**config.mk**
```make
export PLATFORM = ihp-sg13g2
export DESIGN_NAME = fifo8x9_ctrl
export DESIGN_NICKNAME = d
export VERILOG_FILES = /design/src/rtl/fifo8x9_ctrl.sv
export SDC_FILE = /design/constraint.sdc
export NUM_CORES = 1
export LEC_CHECK = 0
export BUFFER_PORTS_ARGS = -buffer_cell sg13g2_buf_2
export CAP_MARGIN = 30
export CORE_AREA = 20 20 83 86
export CTS_BUF_LIST = sg13g2_buf_4 sg13g2_buf_8 sg13g2_buf_16
export DETAILED_ROUTE_END_ITERATION = 16
export DIE_AREA = 0 0 103 106
export SLEW_MARGIN = 20
export SYNTH_ARGS = -nofsm -noshare
export SYNTH_HDL_FRONTEND = slang
export SYNTH_SLANG_ARGS = --single-unit
```
**constraint.sdc**
```tcl
create_clock -name clk -period 1 [get_ports clk]
set_clock_uncertainty 0.1 [all_clocks]
set_input_delay 0.25 -clock clk [delete_from_list [all_inputs] [get_ports clk]]
set_output_delay 0.25 -clock clk [all_outputs]
set_load 0.005 [all_outputs]
```
**src/rtl/fifo8x9_ctrl.sv**
```systemverilog
// rtl/fifo8x9_ctrl.sv - two-producer/one-consumer control for a FIFO8x9 storage block
module fifo8x9_ctrl #(
    parameter int DEPTH = 8,
    parameter int CNT_W = 4
) (
    input  logic             clk,
    input  logic             rst,
    input  logic [1:0]       wr_req,
    output logic [1:0]       wr_gnt,
    input  logic             rd_req,
    output logic             rd_valid,
    input  logic             flush,
    output logic             WrPtrClr,
    output logic             RdPtrClr,
    output logic             wren,
    output logic             WrInc,
    output logic             rden,
    output logic             RdInc,
    output logic [CNT_W-1:0] count,
    output logic             full,
    output logic             empty,
    output logic             wr_drop
);

    typedef enum logic [1:0] {
        ST_CLEAR = 2'd0,
        ST_RUN   = 2'd1,
        ST_FLUSH = 2'd2
    } state_t;

    state_t           state;
    state_t           state_nxt;
    logic             last_gnt;
    logic             last_gnt_nxt;
    logic             gnt_idx;
    logic [CNT_W-1:0] count_nxt;

    // Flags come from the registered occupancy so they never depend on this cycle's requests.
    assign full  = (count == CNT_W'(DEPTH));
    assign empty = (count == '0);

    // Pointer increments to the storage block track the enables one-for-one.
    assign WrInc = wren;
    assign RdInc = rden;

    // State register; reset parks the block in CLEAR so both pointers are cleared.
    always_ff @(posedge clk or posedge rst) begin
        if (rst) begin
            state <= ST_CLEAR;
        end else begin
            state <= state_nxt;
        end
    end

    // Occupancy, arbitration history and the one-cycle-late read valid.
    always_ff @(posedge clk or posedge rst) begin
        if (rst) begin
            count    <= '0;
            last_gnt <= 1'b1;
            rd_valid <= 1'b0;
        end else begin
            count    <= count_nxt;
            last_gnt <= last_gnt_nxt;
            rd_valid <= rden;
        end
    end

    // Next state, strobes, round-robin grant and occupancy update.
    always_comb begin
        state_nxt    = state;
        wr_gnt       = 2'b00;
        wren         = 1'b0;
        rden         = 1'b0;
        wr_drop      = 1'b0;
        WrPtrClr     = 1'b1;
        RdPtrClr     = 1'b1;
        count_nxt    = '0;
        last_gnt_nxt = last_gnt;
        gnt_idx      = 1'b0;
        case (state)
            ST_CLEAR: state_nxt = ST_RUN;
            ST_FLUSH: state_nxt = ST_RUN;
            ST_RUN: begin
                WrPtrClr  = 1'b0;
                RdPtrClr  = 1'b0;
                count_nxt = count;
                if (flush) begin
                    // flush wins over everything else this cycle
                    state_nxt = ST_FLUSH;
                end else begin
                    if (wr_req != 2'b00) begin
                        if (full) begin
                            wr_drop = 1'b1;
                        end else begin
                            // contention alternates; a lone requester wins outright
                            gnt_idx      = (wr_req == 2'b11) ? ~last_gnt : wr_req[1];
                            wr_gnt       = gnt_idx ? 2'b10 : 2'b01;
                            wren         = 1'b1;
                            last_gnt_nxt = gnt_idx;
                        end
                    end
                    if (rd_req && !empty) begin
                        rden = 1'b1;
                    end
                    case ({wren, rden})
                        2'b10:   count_nxt = count + CNT_W'(1);
                        2'b01:   count_nxt = count - CNT_W'(1);
                        default: count_nxt = count;
                    endcase
                end
            end
            default: state_nxt = ST_CLEAR;
        endcase
    end

endmodule
```
## Word level (Yosys, flattened, before mapping)

Cells that the tools add are included.

- Bits of input ports: 6
- Logic and storage cells: 53
- Bits in registers: 8

- Reduce and logical (&&, ||, !) cells: 8
- Multiplexer cells: 27
- Equal/unequal tests: 9
- Bitwise operators: 3
- Add/subtract/negate cells: 2

Operator list:

| operator | count |
|---|---|
| $mux 1 | 17 |
| $mux 2 | 6 |
| $mux 4 | 2 |
| $pmux 4 s2 | 1 |
| $eq 2x2->1 const B | 3 |
| $add 4x1->4 const B | 1 |
| $eq 2x1->1 const B | 2 |
| $eq 4x4->1 const B | 1 |
| $logic_not 4->1 | 1 |
| $ne 2x2->1 const B | 2 |
| $pmux 2 s2 | 1 |
| $reduce_and 4->1 | 1 |
| $sub 4x1->4 const B | 1 |
| $ne 3x3->1 const B | 1 |
| $not 1->1 | 3 |
| $logic_not 2->1 | 1 |
| $reduce_and 2->1 | 1 |
| $reduce_bool 2->1 | 1 |
| $reduce_or 2->1 | 1 |
| $logic_and 1x1->1 | 1 |
| $logic_not 1->1 | 1 |

## Logic depth before layout (Yosys ltp)

Gate-level depths: netlist (run 1).

- Depth after elaboration: 10
- Mapped depth: 6
- Gate-level depth less buffers: 5

## Least setup slack after synthesis (run 1)

OpenSTA, ideal clock, no wires.

- Kind: register -> output
- Start: reg count[1]
- End: out wren
- Path slack: -0.087 ns
- Cell stages (with the launch flop): 6
- Buffers on the path: 1
- Arrival time: 0.737 ns
- Cell sequence: dfrbpq_1 > nor3_2 > a21o_2 > nand2b_2 > inv_1 > buf_1

- Word-level cells in the longest chain between the ends: 7

RTL lines:

| element | RTL line | text |
|---|---|---|
| start, declared | 19 | `output logic [CNT_W-1:0] count,` |
| start signal, assigned | 62 | `count <= count_nxt;` |
| $eq 4x4->1 | 39 | `assign full = (count == CNT_W'(DEPTH));` |
| $mux 1 | 92 | `if (full) begin` |
| $mux 1 | 91 | `if (wr_req != 2'b00) begin` |
| $mux 1 | 87 | `if (flush) begin` |
| $mux 1 | 80 | `case (state)` |
| $mux 1 | 87 |  |
| $mux 1 | 80 |  |
| end, declared | 15 | `output logic wren,` |

Every way passes these cells. The select of a mux whose other input is x is not followed.

## Worst setup path in the final report (run 1)

- Start: reg state[0]
- End: out RdInc

- Word-level cells in the longest chain between the ends: 2

RTL lines:

| element | RTL line | text |
|---|---|---|
| start, declared | 31 | `state_t state;` |
| start signal, assigned | 51 | `state <= state_nxt;` |
| $eq 2x1->1 | 80 |  |
| $mux 1 | 80 |  |
| end, declared | 18 | `output logic RdInc,` |

Every way passes these cells.

==> impl_results.md, run 1 <==
* Worst vdd ir at 1.77 mV
* Critical path buffers and inverters at 3
* Drt total wl at 2480 um
* Worst Max-Slew Pin Slew at 0.223 ns
* CP arrival at 0.90 ns
* Antenna violations before repair at 0
* Max-fanout violation count at 0
* Core area at 3770 sq um
* Total gr overflow at 0
* Worst Setup End Kind: output pin
* Top layer in use: Metal4
* WL/cell at 20.7 um
* Final Cycle Share at 125%
* Clk sinks at 8
* Reg2reg start: count[0]$_DFFE_PP0P_
* Die Span X at 103 um
* Mapped Area at 1010 sq um
* Setup ws final at -0.254 ns
* Vias after detailed routing at 627
* Final setup vio count at 14
* Commonest non-fill, non-tap cell in the layout: buf_1
* Core Util, Final at 40.0%
* Largest net degree at the start of global routing at 9
* Final Slew Violations at 0
* CP Data Required Time at 0.65 ns
* DR vias/cell at 5.23
* Min-Delay Path Class: register to register
* Achievable Freq at 0.797 GHz
* Ant diodes at 0
* Hold Crit Start: state[1]$_DFFE_PP0P_
* Initial DRC Count at 16
* Initial Util at 26.6%
* Share of cells above drive strength 1 at 37.5%
* Leak Pwr at 0.144 uW
* Metal3 wire len at 1200 um
* CTS clk-pin slew, worst paths at 0.03 ns
* #FFs+latches synth at 8
* Total CTS buffers at 3
* Mapped Avg Cell Area at 14.4 sq um
* Metal4 WL at 18 um
* CP max-delay cell: dfrbpq_1
* Syn Nets at 76
* Top_reg_cell synth: dfrbpq_1
* Buffers on Ports at 21
* Final nets at 127
* # Max-Cap Violations at 0
* Total GRT Usage at 3.17%
* Relative slew slack at 91.1%
* Outcome: finished, violations left
* CP Launch Point: state[0]$_DFFE_PP0P_
* Crit-path cells: nor2b_2 -> inv_4 -> buf_8 -> nor4_2 -> buf_2
* GPL Wtd Cong at 0.492
* Synth cell types at 25
* Worst path max stage delay at 0.19 ns
* CP delay by family, top: simple AND/OR/NAND/NOR gates
* Tmin final at 1.25 ns
* Htree depth at 1
* Pwr/cell area at 661 nW/um^2
* Final hold vios at 0
* Remaining DRCs at 0
* Vias in the first global route at 666
* I/O pin cnt at 22
* Most frequent cells in the layout: buf_1 (24), buf_2 (23), nor2_1 (8)
* Tapcells at 0
* Synth warn at 1
* Die area at 10900 sq um
* First-pass GRT wire length at 3810 um
* First-pass iteration count of the detailed router at 4
* Area grow syn2layout at 50.2%
* Post-synthesis instance total at 70
* Row cnt at 16
* Deepest clock path buffer count at 2
* Largest fanout on the critical path at 3
* Clk root buf: buf_4
* Sequential element share of the synthesized area at 39.0%
* Critical path class: register to output pin
* Failing checks: negative setup slack
* RSZ-0062 raised after global routing: true
* Final antenna-violating net count at 0
* WL Metal2 at 1270 um
* Post-DP HPWL at 2000 um
* Worst skew pair latency at 0.16 ns
* Die Y at 106 um
* Critical Path Source Type: register
* CTS tree: built
* Pwr Total at 997 uW
final timing paths:
path                                         to  slack, ns  cells after the start
max                                       RdInc      -0.25                      5
min                        state[0]$_DFFE_PP0P_       0.19                      1
max reg2reg                count[2]$_DFFE_PP0P_      -0.06                      5
min reg2reg                state[0]$_DFFE_PP0P_       0.19                      1
max in group asynchronous  state[1]$_DFFE_PP0P_       0.41                      2
min in group asynchronous  count[0]$_DFFE_PP0P_       0.37                      2
metal layers:
layer   GRT usage (%)  up-vias
Metal4              0        0
Metal3           5.43        6
Metal5              0        -
Metal2           7.54      280
Metal1              -      341
flip-flops by register name (all words and copies together) (netlist names):
signal,flops
last_gnt,1
state,2
rd_valid,1
count,4
area by class of cell:
cell class,count,area (sq um)
fillers,275,2260
multi-input cells,50,550
repair buffers,51,468
flip-flops and latches,8,397
inverters,7,45.4
clock buffers,3,43.5
clock inverters,1,5.44
power breakdown:
part           internal (uW)  switching, uW
Clock                    113           73.4
Sequential               487           15.7
Combinational            170            138
Total                    770            227
worst register-to-register path, delay by kind of cell, from the launching register on:
kind                   cells  stage delay [ns]
AOI/OAI and AO/OA          1             0.07
muxes                      1             0.14
and+or+nand+nor            2             0.30
DFF                        1             0.20
buffers and inverters      1             0.14
cell families after synthesis:
kind of cell | count (synthesis) | synth area share (%)
compound gates | 9 | 8.66
mux | 4 | 7.22
simple gates | 37 | 35.7
flops | 8 | 39.0
buf+inv | 12 | 9.39
what timing repair did:
action | 4_1_cts | 5_1_grt
hold buffers | 0 | 0
resized for setup | 9 | 4
setup endpoints to repair | 14 | 17
setup buffers | 6 | 5
pin swaps | 2 | 2
synth_stat cells, types with 2 or more instances:
cell / count / share of area, %
a21oi_1: 5 / 4.5
and2_1: 4 / 3.6
buf_1: 3 / 2.2
dfrbpq_1: 8 / 39
inv_1: 6 / 3.2
mux2_1: 4 / 7.2
nand2_1: 2 / 1.4
nand3b_1: 2 / 2.5
nor2_1: 10 / 7.2
nor2b_1: 3 / 2.7
nor3_1: 4 / 3.6
nor4_1: 3 / 3.2
o21ai_1: 3 / 2.7
or2_1: 2 / 1.8
through the flow:
stage               setup slack, ns  cells  cell area (sq um)  hold WS [ns]  TNS (ns)
finish                       -0.254    120               1510         0.191     -2.20
global placement             -0.107    110               1340         0.174    -0.634
floorplan                   -0.0375     70               1020         0.138   -0.0375
global route                 -0.307    120               1510         0.215     -3.11
CTS                          -0.241    119               1490         0.190     -2.17
detailed placement           -0.120    110               1340         0.181    -0.727
(Power assumes the default switching activity.)
==> run 2, diff against run 1 <==
--- a/config.mk
+++ b/config.mk
@@ -11,6 +11,7 @@
 export CTS_BUF_LIST = sg13g2_buf_4 sg13g2_buf_8 sg13g2_buf_16
 export DETAILED_ROUTE_END_ITERATION = 16
 export DIE_AREA = 0 0 103 106
+export HOLD_SLACK_MARGIN = 0.06
 export SLEW_MARGIN = 20
 export SYNTH_ARGS = -nofsm -noshare
 export SYNTH_HDL_FRONTEND = slang
==> constraint.sdc (replaced) <==
create_clock -name clk -period 1.1 [get_ports clk]
set_clock_uncertainty 0.1 [all_clocks]
set_input_delay 0.275 -clock clk [delete_from_list [all_inputs] [get_ports clk]]
set_output_delay 0.275 -clock clk [all_outputs]
set_load 0.005 [all_outputs]
==> run 2 against run 1 <==
  * The flow still finishes with violations (negative setup slack)
  * Worst setup slack better by 0.10 ns
  * Sequential cell count did not move
  * Core utilization decreased by 2.2 points
  * Clock power decreased by 12%
  * Sequential share of layout area rose by 1.4 points
  * Global-route usage shrank 0.22 points
  * Critical endpoint is now wr_drop
  * Highest routed layer unchanged
==> impl_results.md, run 2 (same netlist as run 1, synthesis figures left out) <==
* Antenna violations before repair at 0
* Clk sinks at 8
* CTS clk-pin slew, worst paths at 0.04 ns
* Commonest non-fill, non-tap cell in the layout: buf_1
* Critical path class: register to output pin
* Final nets at 123
* CP Launch Point: count[0]$_DFFE_PP0P_
* Failing checks: negative setup slack
* Reg2reg start: count[0]$_DFFE_PP0P_
* Flip-flop count of the largest register after layout at 4
* Switching share of power at 22.0%
* Drt total wl at 2370 um
* Worst vdd ir at 2.13 mV
* Post-DP HPWL at 1990 um
* Tmin final at 1.25 ns
* Psw at 191 uW
* Largest net degree at the start of global routing at 9
* First-pass GRT wire length at 3520 um
* GPL Wtd Cong at 0.488
* Total gr overflow at 0
* Die Y at 106 um
* Tapcells at 0
* # Max-Cap Violations at 0
* Max-fanout violation count at 0
* Total GRT Usage at 2.95%
* Critical Path Source Type: register
* Post-DP Area at 1300 sq um
* Deepest clock path buffer count at 2
* CP arrival at 0.87 ns
* Leak Pwr at 0.152 uW
* Final Slew Violations at 0
* Row cnt at 16
* Outcome: finished, violations left
* Setup ws final at -0.149 ns
* Relative slew slack at 91.0%
* Hold Buf Count CTS at 0
* DR vias/cell at 5.34
* Remaining DRCs at 0
* CP Data Required Time at 0.72 ns
* Ant diodes at 0
* Final Cycle Share at 114%
* RSZ-0062 raised after global routing: true
* Worst skew pair latency at 0.16 ns
* Buffers on Ports at 21
* Worst Max-Slew Pin Slew at 0.226 ns
* CTS tree: built
* Most frequent cells in the layout: buf_1 (23), buf_2 (22), nor2_1 (8)
* Area grow syn2layout at 41.9%
* Achievable Freq at 0.800 GHz
* Share of cells above drive strength 1 at 34.8%
* Reg power frac at 52.5%
* First-pass iteration count of the detailed router at 4
* Internal at 676 uW
* Vias in the first global route at 615
* Initial DRC Count at 17
* Htree depth at 1
* Pwr/cell area at 608 nW/um^2
* Final hold vios at 0
* Post-Layout Inst Area at 1430 sq um
* Min Hold Slack at 0.169 ns
* Pwr Total at 868 uW
* Final setup vio count at 10
* Top flop regs: count (4), state (2)
* I/O pin cnt at 22
* Total CTS buffers at 3
* Count of filler cells inserted in the layout at 259
* Largest fanout on the critical path at 3
* Die Span X at 103 um
* Most flops, register: count
* Min-Delay Path Class: register to register
* Clk root buf: buf_4
* Final antenna-violating net count at 0
* Die area at 10900 sq um
* Total Neg Setup Slack at -0.910 ns
* Clock share of power at 18.7%
* Worst Setup End Kind: output pin
* Combinational share of power at 28.8%
* WL/cell at 20.6 um
* Core area at 3770 sq um
* Initial Util at 26.6%
* Vias after detailed routing at 614
* Hold Crit Start: state[0]$_DFFE_PP0P_
==> run 2: worst paths after layout <==
path | cells past startpoint | endpoint | slack (ns)
min in group asynchronous | 2 | count[0]$_DFFE_PP0P_ | 0.40
max in group asynchronous | 2 | count[3]$_DFFE_PP0P_ | 0.47
worst max register to register | 6 | count[0]$_DFFE_PP0P_ | 0.06
worst min register to register | 1 | state[0]$_DFFE_PP0P_ | 0.17
worst min-delay path | 1 | state[0]$_DFFE_PP0P_ | 0.17
worst max-delay path | 5 | wr_drop | -0.15
==> run 2: repair_timing <==
item,CTS,global route
setup buffers,0,5
pin swaps,3,3
setup endpoints to repair,11,11
resized for setup,5,7
==> run 2: routing by layer <==
layer	wire, um	vias up	global-route usage [%]
Metal4	47	0	0
Metal2	1070	275	6.11
Metal1	-	328	-
Metal5	0	-	0
Metal3	1250	11	5.69
==> run 2: metrics by stage <==
stage	worst slack, ns	util, %	cells
6_report	-0.149	37.8	115
5_1_grt	-0.215	37.8	115
4_1_cts	-0.163	36.3	111
3_5_place_dp	-0.0738	34.5	108
3_3_place_gp	-0.0480	34.5	108
2_1_floorplan	0.00219	-	70
==> run 2: final cells by class <==
type                       count  area (sq um)  area share (%)
clock buffer                   3          43.5            3.05
inverter                       7          41.7            2.93
multi-input combinational     50           541            37.9
sequential                     8           396            27.7
timing repair buffer          47           405            28.4
==> run 2: critical path: stages, from the launching register on <==
cell and delay [ns]:
dfrbpq_2 0.19, nor3_2 0.13, buf_1 0.11, and2_1 0.10, and3_1 0.11, buf_2 0.07
==> run 2: power by group through the flow <==
stage          Sequential (uW)  Combinational (uW)  Clock (uW)
6_report                   455                 250         163
5_1_grt                    458                 276         178
4_1_cts                    454                 221         167
3_5_place_dp               457                 213           0
3_3_place_gp               457                 209           0
2_1_floorplan              461                 113           0
==> run 3, diff against run 2 <==
--- a/config.mk
+++ b/config.mk
@@ -12,6 +12,7 @@
 export DETAILED_ROUTE_END_ITERATION = 16
 export DIE_AREA = 0 0 103 106
 export HOLD_SLACK_MARGIN = 0.06
+export PLACE_DENSITY = 0.57
 export SLEW_MARGIN = 20
 export SYNTH_ARGS = -nofsm -noshare
 export SYNTH_HDL_FRONTEND = slang
==> run 3 against run 2 <==
  * The flow still finishes with violations (negative setup slack)
  * Hold slack worse by 0.0052 ns
  * Largest power group unchanged
  * Critical path depth unchanged
  * Sequential power is essentially flat
  * Non-clock buffer count grew 3
  * Routed wire length is 7.8% higher
  * Maximum frequency shrank 0.45%
  * Count of clock-buffer cells in the layout unchanged
  * Core utilization rose by 0.91 points
  * Combinational power up 8.4%
  * Cell area increased by 2.4%
  * Clock power up 3%
==> impl_results.md, run 3 (same netlist as run 1, synthesis figures left out) <==
* Ant diodes at 0
* Metal4 WL at 63 um
* Worst vdd ir at 3.13 mV
* Final antenna-violating net count at 0
* R2R Setup Slk at 0.03 ns
* Hold Buf Count CTS at 0
* Worst skew pair latency at 0.16 ns
* Commonest non-fill, non-tap cell in the layout: buf_1
* Tapcells at 0
* Relative slew slack at 90.8%
* CP arrival at 0.88 ns
* Pwr/cell area at 614 nW/um^2
* Failing checks: negative setup slack
* Total gr overflow at 0
* Total GRT Usage at 3.18%
* Worst Max-Slew Pin Slew at 0.231 ns
* Vias after detailed routing at 605
* Row cnt at 16
* Total CTS buffers at 3
* Critical path class: register to output pin
* Top flop regs: count (4), state (2)
* Deepest clock path buffer count at 2
* Area grow syn2layout at 45.3%
* Max-fanout violation count at 0
* RSZ-0062 raised after global routing: true
* Clk root buf: buf_4
* Antenna violations before repair at 0
* First-pass iteration count of the detailed router at 4
* Vias in the first global route at 586
* Post-DP HPWL at 2020 um
* Htree depth at 1
* Die Y at 106 um
* CTS clk-pin slew, worst paths at 0.04 ns
* Final nets at 126
* Clk sinks at 8
* Buffers on Ports at 21
* Largest net degree at the start of global routing at 9
* Outcome: finished, violations left
* Worst Setup End Kind: output pin
* Final Cycle Share at 114%
* Die area at 10900 sq um
* Final setup vio count at 11
* I/O pin cnt at 22
* WL Metal2 at 1490 um
* Post-DP Area at 1290 sq um
* Largest fanout on the critical path at 4
* CP Data Required Time at 0.72 ns
* Leak Pwr at 0.150 uW
* Remaining DRCs at 0
* Metal3 wire len at 1000 um
* # placed instances at 107
* Tmin final at 1.26 ns
* First-pass GRT wire length at 3760 um
* GPL Wtd Cong at 0.497
* Min-Delay Path Class: register to register
* WL/cell at 21.6 um
* Most frequent cells in the layout: buf_1 (27), buf_2 (21), nor2_1 (9)
* DR vias/cell at 5.13
* Final Slew Violations at 0
* Critical Path Source Type: register
* Achievable Freq at 0.797 GHz
* CTS tree: built
* Setup ws final at -0.155 ns
* # Max-Cap Violations at 0
* Final hold vios at 0
* Initial Util at 26.6%
* Most flops, register: count
* Flip-flop count of the largest register after layout at 4
* Initial DRC Count at 53
* Share of cells above drive strength 1 at 33.1%
* Drt total wl at 2550 um
* Post-Layout Inst Area at 1460 sq um
* Core area at 3770 sq um
* Die Span X at 103 um
* Non-Filler Instances at 118
[run 3: routing by layer]
layer / global-route usage, % / part of all wire (%) / up-vias
Metal5: 0 / 0 / -
Metal2: 9.24 / 58 / 261
Metal4: 0 / 2.5 / 0
Metal1: - / - / 333
Metal3: 4.25 / 39 / 11
[run 3: critical path, stage by stage, from the launching register on]
cell      delay, ns
dfrbpq_2       0.19
nor3_2         0.14
buf_1          0.11
and2_1         0.10
and3_1         0.11
buf_2          0.07
[run 3: cell type report]
class | instances | area (sq um)
Clock buffer | 3 | 43.5
Fill cell | 258 | 2310
Inverter | 7 | 45.4
Multi-Input combinational cell | 50 | 543
Sequential cell | 8 | 396
Timing Repair Buffer | 50 | 434
[run 3: path summary, 6_finish.rpt]
check | start | to | depth (start not counted)
worst max register to register | count[0]$_DFFE_PP0P_ | count[2]$_DFFE_PP0P_ | 6
worst min-delay path | state[0]$_DFFE_PP0P_ | state[0]$_DFFE_PP0P_ | 1
worst min register to register | state[0]$_DFFE_PP0P_ | state[0]$_DFFE_PP0P_ | 1
max in group asynchronous | rst | count[2]$_DFFE_PP0P_ | 2
min in group asynchronous | rst | count[0]$_DFFE_PP0P_ | 2
worst max-delay path | count[0]$_DFFE_PP0P_ | wr_drop | 5
[run 3: per-stage QoR]
step	hold slack (ns)	setup slack (ns)	setup TNS (ns)	total power (uW)	utilization, %
2_1_floorplan	0.138	0.00219	0	574	-
3_3_place_gp	0.149	-0.0470	-0.152	671	34.3
3_5_place_dp	0.161	-0.0782	-0.331	677	34.3
4_1_cts	0.171	-0.163	-1.04	859	36.6
5_1_grt	0.188	-0.203	-1.84	942	38.7
6_report	0.164	-0.155	-1.27	896	38.7
[run 3: what timing repair did]
| item | CTS | global route |
|---|---|---|
| setup buffers | 4 | 7 |
| resized for setup | 6 | 6 |
| pin swaps | 2 | 2 |
| endpoints found under the setup margin | 11 | 14 |
[run 3: power by group]
part           switching, uW  total [uW]  internal (uW)
Combinational            124         271            147
Sequential              14.2         457            443
Clock                   68.6         168           99.7
Total                    207         896            689
